Note: the PDK is modified. The flow below ran on IHP SG13G2 with a modified .lib file, in which the cells' delays, pin capacitances and power were randomly rescaled. The results are therefore not those of the original IHP SG13G2. The other PDK files (.lef, .gds, wire RC) are unchanged.

==> src/rtl/fc8_input_controller_if.sv <==
// Gamepad poll controller bundle: poll control, serial pad pins and button status.
// slave = controller side, master = system/pad side.
interface fc8_input_controller_if;
    logic       enable;
    logic       poll_now;
    logic       pad_latch;
    logic       pad_clk;
    logic       pad_data;
    logic [7:0] input_status_out;
    logic       status_valid;
    logic       busy;

    modport slave (
        input  enable,
        input  poll_now,
        input  pad_data,
        output pad_latch,
        output pad_clk,
        output input_status_out,
        output status_valid,
        output busy
    );

    modport master (
        output enable,
        output poll_now,
        output pad_data,
        input  pad_latch,
        input  pad_clk,
        input  input_status_out,
        input  status_valid,
        input  busy
    );
endinterface

==> src/rtl/fc8_input_controller.sv <==
// Polls an 8-button serial gamepad (latch, then 8 clocked bits) periodically or on demand; 18*CLK_DIV+1 cycles poll-start to status_valid.
// No backpressure: status is published as a one-cycle pulse; poll requests while busy are dropped, not queued.
module fc8_input_controller #(
    parameter int CLK_DIV       = 16,
    parameter int POLL_INTERVAL = 50000
) (
    input  logic                    clk,
    input  logic                    rst_n,
    fc8_input_controller_if.slave   pad_if
);

    localparam int TW = $clog2(2 * CLK_DIV + 1);
    localparam int CW = $clog2(POLL_INTERVAL + 1);
    localparam logic [TW-1:0] TICK_HALF = TW'(CLK_DIV - 1);
    localparam logic [TW-1:0] TICK_MID  = TW'(CLK_DIV);
    localparam logic [TW-1:0] TICK_LAST = TW'(2 * CLK_DIV - 1);
    localparam logic [CW-1:0] CNT_LAST  = CW'(POLL_INTERVAL - 1);

    typedef enum logic [1:0] {IDLE, LATCH, SHIFT, DONE} state_t;

    state_t          r_state, w_state_nxt;
    logic [TW-1:0]   r_tick, w_tick_nxt;
    logic [2:0]      r_bit, w_bit_nxt;
    logic [7:0]      r_shift, w_shift_nxt;
    logic [CW-1:0]   r_cnt, w_cnt_nxt;
    logic            r_pad_latch, r_pad_clk, r_valid, r_busy;
    logic [7:0]      r_status;
    logic            w_start, w_load;

    assign w_start = (r_state == IDLE) && pad_if.enable &&
                     ((r_cnt == CNT_LAST) || pad_if.poll_now);

    always_comb begin
        w_state_nxt = r_state;
        w_tick_nxt  = r_tick;
        w_bit_nxt   = r_bit;
        w_shift_nxt = r_shift;
        w_load      = 1'b0;
        case (r_state)
            IDLE: begin
                if (w_start) begin
                    w_state_nxt = LATCH;
                    w_tick_nxt  = '0;
                end
            end
            LATCH: begin
                if (r_tick == TICK_LAST) begin
                    w_state_nxt = SHIFT;
                    w_tick_nxt  = '0;
                    w_bit_nxt   = 3'd0;
                end else begin
                    w_tick_nxt = r_tick + TW'(1);
                end
            end
            SHIFT: begin
                // Sample just before pad_clk rises; pad_data is active-low.
                if (r_tick == TICK_HALF)
                    w_shift_nxt[r_bit] = ~pad_if.pad_data;
                if (r_tick == TICK_LAST) begin
                    w_tick_nxt = '0;
                    if (r_bit == 3'd7)
                        w_state_nxt = DONE;
                    else
                        w_bit_nxt = r_bit + 3'd1;
                end else begin
                    w_tick_nxt = r_tick + TW'(1);
                end
            end
            DONE: begin
                w_state_nxt = IDLE;
                w_load      = 1'b1;
            end
            default: w_state_nxt = IDLE;
        endcase
    end

    // Interval keeps running through a poll so poll starts stay POLL_INTERVAL apart.
    always_comb begin
        w_cnt_nxt = r_cnt + CW'(1);
        if (!pad_if.enable || w_start || (r_cnt == CNT_LAST))
            w_cnt_nxt = '0;
    end

    always_ff @(posedge clk or negedge rst_n) begin
        if (!rst_n) begin
            r_state     <= IDLE;
            r_tick      <= '0;
            r_bit       <= 3'd0;
            r_shift     <= 8'h00;
            r_cnt       <= '0;
            r_pad_latch <= 1'b0;
            r_pad_clk   <= 1'b0;
            r_valid     <= 1'b0;
            r_busy      <= 1'b0;
            r_status    <= 8'h00;
        end else begin
            r_state     <= w_state_nxt;
            r_tick      <= w_tick_nxt;
            r_bit       <= w_bit_nxt;
            r_shift     <= w_shift_nxt;
            r_cnt       <= w_cnt_nxt;
            // Pin strobes come from next-state decode so they are clean flop outputs.
            r_pad_latch <= (w_state_nxt == LATCH);
            r_pad_clk   <= (w_state_nxt == SHIFT) && (w_tick_nxt >= TICK_MID);
            r_busy      <= (w_state_nxt != IDLE);
            r_valid     <= w_load;
            if (w_load)
                r_status <= r_shift;
        end
    end

    assign pad_if.pad_latch        = r_pad_latch;
    assign pad_if.pad_clk          = r_pad_clk;
    assign pad_if.input_status_out = r_status;
    assign pad_if.status_valid     = r_valid;
    assign pad_if.busy             = r_busy;

endmodule
==> src/flat_wrapper.sv <==
// flat-port wrapper written by rule: the top's interface ports become plain ports
module fc8_input_controller_flat 
#(
    parameter int CLK_DIV       = 16,
    parameter int POLL_INTERVAL = 50000
)
  (clk, rst_n, pad_if_enable, pad_if_poll_now, pad_if_pad_data, pad_if_pad_latch, pad_if_pad_clk, pad_if_input_status_out, pad_if_status_valid, pad_if_busy);
  fc8_input_controller_if pad_if_i ();
  input  logic clk;
  input  logic rst_n;
  input wire logic [$bits(pad_if_i.enable)-1:0] pad_if_enable;
  input wire logic [$bits(pad_if_i.poll_now)-1:0] pad_if_poll_now;
  input wire logic [$bits(pad_if_i.pad_data)-1:0] pad_if_pad_data;
  output wire logic [$bits(pad_if_i.pad_latch)-1:0] pad_if_pad_latch;
  output wire logic [$bits(pad_if_i.pad_clk)-1:0] pad_if_pad_clk;
  output wire logic [$bits(pad_if_i.input_status_out)-1:0] pad_if_input_status_out;
  output wire logic [$bits(pad_if_i.status_valid)-1:0] pad_if_status_valid;
  output wire logic [$bits(pad_if_i.busy)-1:0] pad_if_busy;
  assign pad_if_i.enable = pad_if_enable;
  assign pad_if_i.poll_now = pad_if_poll_now;
  assign pad_if_i.pad_data = pad_if_pad_data;
  assign pad_if_pad_latch = pad_if_i.pad_latch;
  assign pad_if_pad_clk = pad_if_i.pad_clk;
  assign pad_if_input_status_out = pad_if_i.input_status_out;
  assign pad_if_status_valid = pad_if_i.status_valid;
  assign pad_if_busy = pad_if_i.busy;
  fc8_input_controller #(.CLK_DIV(CLK_DIV), .POLL_INTERVAL(POLL_INTERVAL)) u_core (.clk(clk), .rst_n(rst_n), .pad_if(pad_if_i));
endmodule
==> config.mk <==
export PLATFORM = ihp-sg13g2
export DESIGN_NAME = fc8_input_controller_flat
export DESIGN_NICKNAME = d
export VERILOG_FILES = /design/src/rtl/fc8_input_controller_if.sv /design/src/rtl/fc8_input_controller.sv /design/src/flat_wrapper.sv
export SDC_FILE = /design/constraint.sdc
export NUM_CORES = 1
export LEC_CHECK = 0
export BUFFER_PORTS_ARGS = -buffer_cell sg13g2_buf_2
export CELL_PAD_IN_SITES_DETAIL_PLACEMENT = 2
export CELL_PAD_IN_SITES_GLOBAL_PLACEMENT = 2
export CORE_ASPECT_RATIO = 1.75
export CORE_MARGIN = 20
export CORE_UTILIZATION = 30
export DETAILED_ROUTE_END_ITERATION = 16
export GPL_ROUTABILITY_DRIVEN = 0
export LIB_FILES = /design/modified/sg13g2_stdcell_typ_1p20V_25C.lib
export PLACE_DENSITY_LB_ADDON = 0.1
export SLEW_MARGIN = 10
export SYNTH_ARGS = -nofsm -noshare
export SYNTH_HDL_FRONTEND = slang
export SYNTH_SLANG_ARGS = --single-unit
==> constraint.sdc <==
create_clock -name clk -period 1.1 [get_ports clk]
set_input_delay 0.11 -clock clk [delete_from_list [all_inputs] [get_ports clk]]
set_output_delay 0.11 -clock clk [all_outputs]
set_load 0.01 [all_outputs]
==> ihp-sg13g2_excerpts/config.mk <==
# From ihp-sg13g2/config.mk (excerpt)
# The design's config.mk overrides what is set with ?=.
export DONT_USE_CELLS += \
sg13g2_lgcp_1 \
sg13g2_sighold \
sg13g2_slgcp_1 \
sg13g2_dfrbp_2
export IO_PLACER_V ?= Metal2
export IO_PLACER_H ?= Metal3
export CORE_MARGIN ?= 17.5
export PLACE_DENSITY ?= 0.65
export MIN_ROUTING_LAYER    ?= Metal2
export MAX_ROUTING_LAYER    ?= Metal5
==> ihp-sg13g2_excerpts/tech.lef <==
# From ihp-sg13g2/lef/sg13g2_tech.lef (excerpt)
LAYER Metal1
  TYPE ROUTING ;
  DIRECTION HORIZONTAL ;
  PITCH 0.42 ;
  WIDTH 0.16 ;
END Metal1
LAYER Metal2
  TYPE ROUTING ;
  DIRECTION VERTICAL ;
  PITCH 0.48 ;
  WIDTH 0.20 ;
END Metal2
LAYER Metal3
  TYPE ROUTING ;
  DIRECTION HORIZONTAL ;
  PITCH 0.42 ;
  WIDTH 0.20 ;
END Metal3
LAYER Metal4
  TYPE ROUTING ;
  DIRECTION VERTICAL ;
  PITCH 0.48 ;
  WIDTH 0.20 ;
END Metal4
LAYER Metal5
  TYPE ROUTING ;
  DIRECTION HORIZONTAL ;
  PITCH 0.42 ;
  WIDTH 0.20 ;
END Metal5
# From ihp-sg13g2/lef/sg13g2_stdcell.lef (excerpt)
SITE CoreSite
  CLASS CORE ;
  SIZE 0.48 BY 3.78 ;
END CoreSite
==> ihp-sg13g2_excerpts/setRC.tcl <==
# From ihp-sg13g2/setRC.tcl (excerpt)
# kohm/um and pF/um, for estimates until the routed wires are extracted.
set_layer_rc -layer Metal2 -resistance 2.53519E-03 -capacitance 1.69121E-04
set_layer_rc -layer Metal3 -resistance 1.54329E-03 -capacitance 1.82832E-04
set_layer_rc -layer Metal4 -resistance 6.31424E-04 -capacitance 1.66454E-04
set_layer_rc -layer Metal5 -resistance 6.84051E-04 -capacitance 8.57431E-05
set_wire_rc -signal -resistance 2.07259E-03 -capacitance 1.73072E-04
set_wire_rc -clock -resistance 2.48603E-03 -capacitance 1.44812E-04
==> ihp-sg13g2_excerpts/modified/cells.lib <==
/* Modified .lib (not the original IHP SG13G2 values) */
/* An excerpt, not the whole library; the values are the modified ones that the flow read. Cells:
   for some kinds of gate, the type with the most total area after synthesis of the first run. It
   also covers part of the worst setup path after synthesis of the first run. Delay tables are given
   for some arcs of that path, cut to the rows and columns near its slews and loads. Of an arc's
   conditions, only those that set its delay on the path are kept. The other tables are samples, cut
   to their first index points. Other cells, attributes and tables are omitted. */
/* /design/modified/sg13g2_stdcell_typ_1p20V_25C.lib (modified) */
library (sg13g2_stdcell_typ_1p20V_25C) {
  delay_model : table_lookup;
  capacitive_load_unit (1,pf);
  leakage_power_unit : "1pW";
  time_unit : "1ns";
  voltage_unit : "1V";
  input_threshold_pct_fall : 50;
  input_threshold_pct_rise : 50;
  nom_voltage : 1.2;
  output_threshold_pct_fall : 50;
  output_threshold_pct_rise : 50;
  slew_lower_threshold_pct_fall : 20;
  slew_lower_threshold_pct_rise : 20;
  slew_upper_threshold_pct_fall : 80;
  slew_upper_threshold_pct_rise : 80;
  power_lut_template (POWER_7x7ds1) {
    variable_1 : input_transition_time;
    variable_2 : total_output_net_capacitance;
  }
  lu_table_template (TIMING_DELAY_7x7ds1) {
    variable_1 : input_net_transition;
    variable_2 : total_output_net_capacitance;
  }
  power_lut_template (passive_POWER_7x1ds1) {
    variable_1 : input_transition_time;
  }
  cell (sg13g2_a21oi_1) {
    area : 9.072;
    cell_leakage_power : 57.2385;
    pin (Y) {
      direction : "output";
      function : "!((A1*A2)+B1)";
      max_capacitance : 0.3;
      timing () {
        related_pin : "A1";
        timing_sense : negative_unate;
        timing_type : combinational;
        cell_rise (TIMING_DELAY_7x7ds1) {
          index_1 ("0.0186, 0.0966, 0.174");
          index_2 ("0.001, 0.0234, 0.039");
          values ( \
            "0.0318989, 0.121518, 0.18274", \
            "0.0494005, 0.14359, 0.205101", \
            "0.0589809, 0.162147, 0.224441" \
          );
        }
      }
    }
    pin (A1) {
      direction : "input";
      capacitance : 0.00283308;
    }
    pin (A2) {
      direction : "input";
      capacitance : 0.00286652;
    }
    pin (B1) {
      direction : "input";
      capacitance : 0.00270559;
    }
  }
  cell (sg13g2_and4_1) {
    area : 14.5152;
    cell_leakage_power : 127.604;
    pin (X) {
      direction : "output";
      function : "(A*B*C*D)";
      max_capacitance : 0.3;
      timing () {
        related_pin : "A";
        timing_sense : positive_unate;
        timing_type : combinational;
        cell_rise (TIMING_DELAY_7x7ds1) {
          index_1 ("0.0186, 0.0966");
          index_2 ("0.001, 0.0234");
          values ( \
            "0.0910264, 0.15732", \
            "0.115088, 0.18193" \
          );
        }
      }
    }
    pin (A) {
      direction : "input";
      capacitance : 0.00191951;
    }
    pin (B) {
      direction : "input";
      capacitance : 0.00202159;
    }
    pin (C) {
      direction : "input";
      capacitance : 0.00201786;
    }
    pin (D) {
      direction : "input";
      capacitance : 0.00202431;
    }
  }
  cell (sg13g2_buf_1) {
    area : 7.2576;
    cell_leakage_power : 82.7377;
    pin (X) {
      direction : "output";
      function : "A";
      max_capacitance : 0.3;
      timing () {
        related_pin : "A";
        timing_sense : positive_unate;
        timing_type : combinational;
        cell_rise (TIMING_DELAY_7x7ds1) {
          index_1 ("0.0186, 0.0966");
          index_2 ("0.001, 0.0234");
          values ( \
            "0.0263415, 0.061117", \
            "0.0439764, 0.0790908" \
          );
        }
      }
    }
    pin (A) {
      direction : "input";
      capacitance : 0.00276134;
    }
  }
  cell (sg13g2_dfrbpq_1) {
    area : 48.9888;
    cell_leakage_power : 428.833;
    pin (Q) {
      direction : "output";
      function : "IQ";
      max_capacitance : 0.3;
      timing () {
        related_pin : "CLK";
        timing_sense : non_unate;
        timing_type : rising_edge;
        cell_rise (TIMING_DELAY_7x7ds1) {
          index_1 ("0.0186, 0.0966");
          index_2 ("0.001, 0.0234");
          values ( \
            "0.132865, 0.188323", \
            "0.164801, 0.220747" \
          );
        }
      }
    }
    pin (CLK) {
      direction : "input";
      capacitance : 0.00268659;
      internal_power () {
        rise_power (passive_POWER_7x1ds1) {
          index_1 ("0.0186, 0.0966");
          values ( \
            "0.00751182, 0.00724914" \
          );
        }
      }
    }
    pin (D) {
      direction : "input";
      capacitance : 0.00137703;
    }
    pin (RESET_B) {
      direction : "input";
      capacitance : 0.00493406;
    }
    ff (IQ,IQN) {
      clear : "RESET_B'";
      clocked_on : "CLK";
      next_state : "D";
    }
  }
  cell (sg13g2_inv_1) {
    area : 5.4432;
    cell_leakage_power : 41.5821;
    pin (Y) {
      direction : "output";
      function : "!(A)";
      max_capacitance : 0.3;
      timing () {
        related_pin : "A";
        timing_sense : negative_unate;
        timing_type : combinational;
        cell_rise (TIMING_DELAY_7x7ds1) {
          index_1 ("0.0186, 0.0966");
          index_2 ("0.001, 0.0234");
          values ( \
            "0.0162461, 0.0670686", \
            "0.0314684, 0.100629" \
          );
        }
      }
    }
    pin (A) {
      direction : "input";
      capacitance : 0.00306817;
    }
  }
  cell (sg13g2_mux2_1) {
    area : 18.144;
    cell_leakage_power : 115.779;
    pin (X) {
      direction : "output";
      function : "(!S*A0)+(S*A1)";
      max_capacitance : 0.3;
      timing () {
        related_pin : "S";
        timing_sense : negative_unate;
        timing_type : combinational;
        when : "(A0 * !A1)";
        cell_rise (TIMING_DELAY_7x7ds1) {
          index_1 ("0.0186, 0.0966");
          index_2 ("0.001, 0.0234");
          values ( \
            "0.0982277, 0.157083", \
            "0.126534, 0.185478" \
          );
        }
      }
      internal_power () {
        related_pin : "S";
        rise_power (POWER_7x7ds1) {
          index_1 ("0.0186, 0.0966");
          index_2 ("0.001, 0.0234");
          values ( \
            "0.00644451, 0.00671473", \
            "0.00637966, 0.00663618" \
          );
        }
      }
    }
    pin (A0) {
      direction : "input";
      capacitance : 0.00233566;
    }
    pin (A1) {
      direction : "input";
      capacitance : 0.00242307;
    }
    pin (S) {
      direction : "input";
      capacitance : 0.00424226;
    }
  }
  cell (sg13g2_nand3_1) {
    area : 9.072;
    cell_leakage_power : 66.2604;
    pin (Y) {
      direction : "output";
      function : "!(A*B*C)";
      max_capacitance : 0.3;
      timing () {
        related_pin : "C";
        timing_sense : negative_unate;
        timing_type : combinational;
        cell_fall (TIMING_DELAY_7x7ds1) {
          index_1 ("0.0966, 0.174");
          index_2 ("0.001, 0.0234");
          values ( \
            "0.0671432, 0.181248", \
            "0.0809101, 0.202648" \
          );
        }
      }
    }
    pin (A) {
      direction : "input";
      capacitance : 0.00273578;
    }
    pin (B) {
      direction : "input";
      capacitance : 0.00285902;
    }
    pin (C) {
      direction : "input";
      capacitance : 0.00283021;
    }
  }
  cell (sg13g2_nand4_1) {
    area : 10.8864;
    pin (Y) {
      direction : "output";
      function : "!(A*B*C*D)";
      max_capacitance : 0.3;
      timing () {
        related_pin : "D";
        timing_sense : negative_unate;
        timing_type : combinational;
        cell_fall (TIMING_DELAY_7x7ds1) {
          index_1 ("0.0186, 0.0966");
          index_2 ("0.0234, 0.039");
          values ( \
            "0.211321, 0.310586", \
            "0.234888, 0.334445" \
          );
        }
      }
    }
    pin (A) {
      direction : "input";
      capacitance : 0.00272748;
    }
    pin (B) {
      direction : "input";
      capacitance : 0.00285982;
    }
    pin (C) {
      direction : "input";
      capacitance : 0.00287762;
    }
    pin (D) {
      direction : "input";
      capacitance : 0.00284937;
    }
  }
  cell (sg13g2_nor2_1) {
    area : 7.2576;
    cell_leakage_power : 56.388;
    pin (Y) {
      direction : "output";
      function : "!(A+B)";
      max_capacitance : 0.3;
    }
    pin (A) {
      direction : "input";
      capacitance : 0.00291905;
    }
    pin (B) {
      direction : "input";
      capacitance : 0.0028023;
    }
  }
  cell (sg13g2_nor4_2) {
    area : 21.7728;
    pin (Y) {
      direction : "output";
      function : "!(A+B+C+D)";
      max_capacitance : 0.6;
      timing () {
        related_pin : "C";
        timing_sense : negative_unate;
        timing_type : combinational;
        cell_rise (TIMING_DELAY_7x7ds1) {
          index_1 ("0.174, 0.3294");
          index_2 ("0.001, 0.0468, 0.078");
          values ( \
            "0.106175, 0.337703, 0.487746", \
            "0.124665, 0.377566, 0.529018" \
          );
        }
      }
    }
    pin (A) {
      direction : "input";
      capacitance : 0.00552852;
    }
    pin (B) {
      direction : "input";
      capacitance : 0.00548847;
    }
    pin (C) {
      direction : "input";
      capacitance : 0.00544518;
    }
    pin (D) {
      direction : "input";
      capacitance : 0.00531261;
    }
  }
  cell (sg13g2_o21ai_1) {
    area : 9.072;
    cell_leakage_power : 86.1152;
    pin (Y) {
      direction : "output";
      function : "!((A1+A2)*B1)";
      max_capacitance : 0.3;
      timing () {
        related_pin : "A1";
        timing_sense : negative_unate;
        timing_type : combinational;
        cell_rise (TIMING_DELAY_7x7ds1) {
          index_1 ("0.0186, 0.0966");
          index_2 ("0.001, 0.0234");
          values ( \
            "0.0421101, 0.140885", \
            "0.0600694, 0.1613" \
          );
        }
      }
    }
    pin (A1) {
      direction : "input";
      capacitance : 0.00367499;
    }
    pin (A2) {
      direction : "input";
      capacitance : 0.00364125;
    }
    pin (B1) {
      direction : "input";
      capacitance : 0.0034985;
    }
  }
  cell (sg13g2_or2_1) {
    area : 9.072;
    cell_leakage_power : 88.4691;
    pin (X) {
      direction : "output";
      function : "(A+B)";
      max_capacitance : 0.3;
      timing () {
        related_pin : "A";
        timing_sense : positive_unate;
        timing_type : combinational;
        cell_rise (TIMING_DELAY_7x7ds1) {
          index_1 ("0.0186, 0.0966");
          index_2 ("0.001, 0.0234");
          values ( \
            "0.0326927, 0.0709578", \
            "0.0542476, 0.0928162" \
          );
        }
      }
    }
    pin (A) {
      direction : "input";
      capacitance : 0.00199969;
    }
    pin (B) {
      direction : "input";
      capacitance : 0.00186067;
    }
  }
  cell (sg13g2_xnor2_1) {
    area : 14.5152;
    cell_leakage_power : 149.971;
    pin (Y) {
      direction : "output";
      function : "!(A^B)";
      max_capacitance : 0.3;
      timing () {
        related_pin : "A";
        timing_sense : non_unate;
        timing_type : combinational;
        cell_rise (TIMING_DELAY_7x7ds1) {
          index_1 ("0.0186, 0.0966, 0.174");
          index_2 ("0.001, 0.0234");
          values ( \
            "0.0310058, 0.106257", \
            "0.0467045, 0.124592", \
            "0.0564569, 0.140429" \
          );
        }
      }
      internal_power () {
        related_pin : "B";
        rise_power (POWER_7x7ds1) {
          index_1 ("0.0186, 0.0966");
          index_2 ("0.001, 0.0234");
          values ( \
            "0.00747738, 0.0074463", \
            "0.00716042, 0.00730861" \
          );
        }
      }
    }
    pin (A) {
      direction : "input";
      capacitance : 0.00489096;
    }
    pin (B) {
      direction : "input";
      capacitance : 0.00442683;
    }
  }
}
(results with the modified .lib)
== Cells and area after synthesis of the first run, for the excerpt's cell types ==
{| class="wikitable"
|+ Cells by type
! cell type !! count !! area (sq um)
|-
| dfrbpq_1 || 47 || 2302.5
|-
| mux2_1 || 17 || 308.4
|-
| xnor2_1 || 14 || 203.2
|-
| nor2_1 || 25 || 181.4
|-
| nand3_1 || 12 || 108.9
|-
| a21oi_1 || 10 || 90.7
|-
| nand4_1 || 7 || 76.2
|-
| o21ai_1 || 8 || 72.6
|-
| inv_1 || 11 || 59.9
|-
| and4_1 || 4 || 58.1
|-
| buf_1 || 7 || 50.8
|-
| nor4_2 || 1 || 21.8
|-
| or2_1 || 2 || 18.1
|-
| other types (12) || 44 || 466.3
|-
| total || 209 || 4018.9
|}

== Cell delays on the worst setup path before layout of the first run ==
No wires, ideal clock.

* Path kind: register to register
* Launch clock arrival: 0.0000 ns

{| class="wikitable"
|+ Arcs
! cell type !! arc !! edge in and out !! input transition (ns) !! output load (pF) !! arc delay (ns) !! output arrival (ns)
|-
| dfrbpq_1 || CLK to Q || rise to rise || 0.0000 || 0.0170 || 0.1648 || 0.1648
|-
| nand4_1 || D to Y || rise to fall || 0.0669 || 0.0259 || 0.2417 || 0.4066
|-
| nor4_2 || C to Y || fall to rise || 0.2508 || 0.0114 || 0.1706 || 0.5771
|-
| nand3_1 || C to Y || rise to fall || 0.1451 || 0.0042 || 0.0928 || 0.6699
|-
| mux2_1 || S to X || fall to rise || 0.0557 || 0.0014 || 0.1126 || 0.7825
|}

* Data arrival time: 0.7825 ns
* Data required time: 1.0011 ns
* Path slack: 0.2186 ns

(results with the modified .lib)
==> out/metrics.yaml, run 1 <==
cp_max_fo: 7
cp_slowest_cell: "dfrbpq_1"
die_x_microns: 127
cts_resized: 0
antenna_cells: 0
final_common_cell: "dfrbpq_1"
syn_inst: 209
worst-setup-path-type: "reg2reg"
grt_first_pass_wirelength_microns: 12000
vdd_drop_max_mv: 3.98
grt_pass1_vias: 1740
switching_power_mw: 0.921
htree_levels: 3
syn_nets: 214
dp_cells: 234
vias: 1590
cts_num_sinks: 47
nWellTaps: 0
cts.path.max_buffers: 2
worst-endpoint-arrival_ns: 0.94
p_per_area_mw_per_mm2: 752
ys_types: 25
r2r_start: "u_core.r_state[1]$_DFF_PN0_"
grtUsageTotal: 0.0454
post-route-min-period_ns: 0.954
p_seq_frac: 0.592
clk-insertion-delay-late_ns: 0.09
final.setup.tns_ns: 0
max_stage_delay_ns: 0.22
max_freq_ghz: 1.05
combPwrFrac: 0.168
path_clk_slew_ns: 0.01
finClkSkew_ns: 0.00153
rsz0062_at_grt: "no"
grt_max_degree: 9
clkPwrFrac: 0.240
final_cell_count_no_fill: 244
drive_gt1_frac: 0.119
syn_area_sq_mm: 0.00402
postCtsSetupBuffers: 0
vias_per_cell: 6.52
outcome: "completed"
grt_overflow_total: 0
hold_path.class: "in2async"
cts_tree: "built"
drv_slew: 0
die_y_microns: 193
critPathLaunchType: "flop"
wl_per_cell_microns: 30.9
setup-violations-final: 0
final_cell_mix: "dfrbpq_1 (47), nor2_1 (25), mux2_1 (17), buf_2 (17), buf_1 (16)"
crit_path_start: "u_core.r_state[1]$_DFF_PN0_"
drv_fanout: 0
drtPass1Iterations: 4
fin_crit_sh: 0.868
pin_count: 17
yosys_warnings: 1
rows: 39
root_buffer: "buf_8"
drc: 0
p_leak_nw: 447
core_area_sq_mm: 0.0128
synthToLayoutAreaGrowth_pct: 10.7
portBuffers: 16
antenna_found_initial: 0
syn_area_per_cell_sq_um: 19.2
synth-seq-cells: 47
drtIter0Drc: 93
maxCapViolations: 0
worstPathCellList: "nand2b_1 > nor4_2 > nand3_1 > mux2_1"
crit_path_end_kind: "flop"
start_util: 0.314
tightest_slew_ns: 0.246
p_int_mw: 2.42
wl_microns: 7550
worstPathRequired_ns: 1.09
max_slew_margin: 0.902
hold_buffers: 0
numCtsBuffers: 9
hold_viol: 0
antenna_left: 0
switching_share: 0.275
dieArea_sq_mm: 0.0246
dpl.hpwl_microns: 5770
ys_seq_area_frac: 0.573
nNetsFinal: 250
[cells by family after synthesis]
logic type / synth area share
compound gates: 0.0573
xor+xnor: 0.0686
buf+inv: 0.0275
flops: 0.573
mux: 0.0767
simple gates: 0.197
[metrics by stage]
step / area (sq um) / total power, mW / hold WS (ns) / setup slack, ns / util
3_3_place_gp: 4230 / 2.54 / 0.225 / 0.140 / 0.330
5_1_grt: 4450 / 3.55 / 0.161 / 0.0376 / 0.348
6_report: 4450 / 3.35 / 0.169 / 0.146 / 0.348
4_1_cts: 4450 / 3.40 / 0.161 / 0.125 / 0.348
2_1_floorplan: 4020 / 2.30 / 0.192 / 0.219 / -
3_5_place_dp: 4230 / 2.56 / 0.233 / 0.130 / 0.330
[cell type report]
class / instances / area [sq um]
Multi-Input combinational cell: 144 / 1610
Fill cell: 871 / 8360
Sequential cell: 47 / 2300
Inverter: 11 / 59.9
Clock buffer: 10 / 220
Timing Repair Buffer: 32 / 263
[power groups by stage]
stage	registers, mW	clock network [mW]	logic [mW]
floorplan	1.97	0	0.326
global route	2.01	0.896	0.648
detailed placement	1.99	0	0.575
CTS	1.98	0.835	0.587
global placement	1.97	0	0.567
finish	1.98	0.803	0.562
[critical path, delay by kind of cell, from the launching register on]
kind,cells,cell delay (ns)
simple gates,3,0.51
flops,1,0.22
mux,1,0.12
[cell usage after synthesis (all sizes together)]
master | count | area share
nand4 | 7 | 0.019
nor2 | 25 | 0.045
and2 | 2 | 0.0045
nand3b | 1 | 0.0032
a21o | 3 | 0.0095
a21oi | 10 | 0.023
mux2 | 17 | 0.077
and4 | 4 | 0.014
o21ai | 8 | 0.018
nand2 | 11 | 0.020
buf | 7 | 0.013
and3 | 1 | 0.0032
or4 | 1 | 0.0036
xnor2 | 14 | 0.051
dfrbpq | 47 | 0.57
nor4 | 7 | 0.022
inv | 11 | 0.015
nand3 | 12 | 0.027
nor3 | 8 | 0.022
xor2 | 5 | 0.018
nand2b | 4 | 0.0090
or2 | 2 | 0.0045
a221oi | 2 | 0.0072
[flip-flops by register name (all words and copies together) (netlist names)]
signal / flops
u_core.r_bit: 3
u_core.pad_if.pad_clk: 1
u_core.pad_if.pad_latch: 1
u_core.pad_if.input_status_out: 8
u_core.pad_if.status_valid: 1
u_core.r_state: 2
u_core.r_cnt: 16
u_core.pad_if.busy: 1
u_core.r_shift: 8
u_core.r_tick: 6
[metal layers]
layer / routed length (microns) / share of wire / global-route usage / vias to the layer above
Metal1: - / - / - / 839
Metal2: 4730 / 0.63 / 0.132 / 744
Metal3: 2770 / 0.37 / 0.0590 / 7
Metal4: 47 / 0.0062 / 0 / 0
Metal5: 0 / 0 / 0 / -
[final timing paths]
kind	endpoint	slack, ns	cells after the start
setup / recovery	u_core.r_shift[6]$_DFFE_PN0P_	0.15	4
hold / removal	u_core.pad_if.input_status_out[7]$_DFFE_PN0P_	0.17	1
setup reg to reg	u_core.r_shift[6]$_DFFE_PN0P_	0.15	4
hold reg to reg	u_core.r_cnt[15]$_DFF_PN0_	0.24	2
max in group asynchronous	u_core.pad_if.pad_latch$_DFF_PN0_	0.63	4
min in group clk	u_core.pad_if.busy$_DFF_PN0_	0.17	3
Note: power is estimated with default switching activity, not from simulation.
==> inputs of run 2 (changes only) <==
==> constraint.sdc (replaced) <==
create_clock -name clk -period 1.02 [get_ports clk]
set_input_delay 0.102 -clock clk [delete_from_list [all_inputs] [get_ports clk]]
set_output_delay 0.102 -clock clk [all_outputs]
set_load 0.01 [all_outputs]
(results with the modified .lib)
==> run 2 against run 1 <==
  * Die area unchanged
  * Combinational power grew 8.4%
  * Clock power up 7.2%
  * Design area rose by 0.45%
  * Critical path type unchanged
  * Largest cell class unchanged
  * Largest power group unchanged
==> out/metrics.yaml, run 2 (synthesis gave the netlist of run 1 again) <==
drv_slew: 0  # unchanged
drtPass1Iterations: 4  # unchanged
crit_path_end_kind: "flop"  # unchanged
drtIter0Drc: 48  # was 93
grt_max_degree: 9  # unchanged
post-route-min-period_ns: 0.889  # was 0.954 ns
worst-setup-path-type: "reg2reg"  # unchanged
max_slew_margin: 0.909  # was 0.902
drive_gt1_frac: 0.113  # was 0.119
worstPathCellList: "and4_1 > and4_1 > a21o_1 > buf_1 > nor2_1"  # was nand2b_1 > nor4_2 > nand3_1 > mux2_1
drt-metal2-wl_microns: 4870  # was 4730 microns
clkPwrFrac: 0.239  # was 0.240
nWellTaps: 0  # unchanged
vias: 1589  # was 1,590
finClkSkew_ns: 0.00288  # was 0.00153 ns
drv_fanout: 0  # unchanged
dr_wl_metal4_microns: 75  # was 47 microns
worstPathRequired_ns: 1.01  # was 1.09 ns
final_cell_mix: "dfrbpq_1 (47), nor2_1 (25), buf_1 (20)"  # was dfrbpq_1 (47), nor2_1 (25), mux2_1 (17), buf_2 (17), buf_1 (16)
largest-register: "u_core.r_cnt"  # unchanged
p_seq_frac: 0.592  # about the same
critPathLaunchType: "flop"  # unchanged
vdd_drop_max_mv: 5.36  # was 3.98 mV
worst-endpoint-arrival_ns: 0.88  # was 0.94 ns
antenna_cells: 0  # unchanged
core_area_sq_mm: 0.0128  # unchanged
combPwrFrac: 0.169  # was 0.168
largest_reg_flops: 16  # unchanged
hold_viol: 0  # unchanged
grt_overflow_total: 0  # unchanged
fillers: 879  # was 871
htree_levels: 3  # unchanged
cts.path.max_buffers: 2  # unchanged
dpl.hpwl_microns: 6010  # was 5770 microns
fin_crit_sh: 0.872  # was 0.868
setup-violations-final: 0  # unchanged
cp_max_fo: 7  # unchanged
root_buffer: "buf_8"  # unchanged
p_leak_nw: 446  # was 447 nW
wl_metal3_microns: 2680  # was 2770 microns
p_per_area_mw_per_mm2: 806  # was 752 mW/mm^2
rows: 39  # unchanged
drc: 0  # unchanged
grtUsageTotal: 0.0465  # was 0.0454
antenna_left: 0  # unchanged
start_util: 0.314  # unchanged
hold_buffers: 0  # unchanged
wl_microns: 7630  # was 7550 microns
grt_first_pass_wirelength_microns: 12200  # was 12,000 microns
path_clk_slew_ns: 0.02  # was 0.01 ns
rsz0062_at_grt: "no"  # unchanged
pin_count: 17  # unchanged
wl_per_cell_microns: 30.9  # about the same
outcome: "completed"  # unchanged
cts_tree: "built"  # unchanged
switching_share: 0.274  # was 0.275
cts_resized: 0  # unchanged
max_freq_ghz: 1.12  # was 1.05 GHz
vias_per_cell: 6.43  # was 6.52
clk-insertion-delay-late_ns: 0.09  # about the same
nNetsFinal: 253  # was 250
tightest_slew_ns: 0.228  # was 0.246 ns
die_x_microns: 127  # unchanged
switching_power_mw: 0.987  # was 0.921 mW
cts_num_sinks: 47  # unchanged
worst-path-buf-inv: 1  # was 0
synthToLayoutAreaGrowth_pct: 11.2  # was 10.7%
critPathMostFrequentCell: "and4_1"
numCtsBuffers: 9  # unchanged
dieArea_sq_mm: 0.0246  # unchanged
cp_slowest_cell: "dfrbpq_1"  # unchanged
hold_path.class: "in2async"  # unchanged
finalPower_mw: 3.60  # was 3.35 mW
max_stage_delay_ns: 0.19  # was 0.22 ns
antenna_found_initial: 0  # unchanged
cp_top_family: "simple AND/OR/NAND/NOR gates"  # unchanged
die_y_microns: 193  # unchanged
p_int_mw: 2.62  # was 2.42 mW
final.setup.tns_ns: 0  # unchanged
grt_pass1_vias: 1780  # was 1,740
portBuffers: 16  # unchanged
maxCapViolations: 0  # unchanged
final_common_cell: "dfrbpq_1"  # unchanged
postCtsSetupBuffers: 0  # unchanged
run 2: changes by cell type in the layout (fill, tap and decap cells not counted), sizes merged:
cell | before | now
buf | 42 | 45
run 2: metrics by stage:
step / std cells / util / setup slack [ns] / instance area [sq um] / hold slack, ns
floorplan: 209 / - / 0.139 / 4020 / 0.184
global placement: 237 / 0.332 / 0.165 / 4250 / 0.229
detailed placement: 237 / 0.332 / 0.114 / 4250 / 0.242
CTS: 247 / 0.349 / 0.109 / 4470 / 0.154
global route: 247 / 0.349 / 0.0364 / 4470 / 0.155
finish: 247 / 0.349 / 0.131 / 4470 / 0.156
run 2: power groups by stage:
stage                     combinational, mW  sequential, mW  clock, mW
final                                 0.609            2.13      0.861
after global routing                  0.702            2.17      0.962
after CTS                             0.638            2.14      0.884
after detailed placement              0.630            2.15          0
after global placement                0.609            2.12          0
after floorplan                       0.351            2.12          0
run 2: path summary, 6_finish.rpt:
path	from	to	slack, ns	cells after the start
worst max-delay path	u_core.r_cnt[0]$_DFF_PN0_	u_core.r_cnt[1]$_DFF_PN0_	0.13	5
worst min-delay path	rst_n	u_core.r_tick[5]$_DFF_PN0_	0.16	1
worst max register to register	u_core.r_cnt[0]$_DFF_PN0_	u_core.r_cnt[1]$_DFF_PN0_	0.13	5
worst min register to register	u_core.r_cnt[9]$_DFF_PN0_	u_core.r_cnt[9]$_DFF_PN0_	0.25	2
max in group asynchronous	rst_n	u_core.r_cnt[10]$_DFF_PN0_	0.60	3
min in group clk	pad_if_poll_now	u_core.pad_if.busy$_DFF_PN0_	0.16	3
run 2: layer usage:
layer	share of wire	track usage
Metal5	0	0
Metal4	0.0098	0
Metal2	0.64	0.138
Metal3	0.35	0.0579
run 2: worst register-to-register path, stage by stage, from the launching register on:
cell,delay (ns)
dfrbpq_1,0.19
and4_1,0.18
and4_1,0.18
a21o_1,0.12
buf_1,0.08
nor2_1,0.04
run 2: cell type report:
type                    count  area, sq um  share of cell area
flip-flops and latches     47         2300               0.515
multi-input cells         144         1610               0.359
repair buffers             35          283              0.0633
clock buffers              10          220              0.0491
inverters                  11         59.9              0.0134
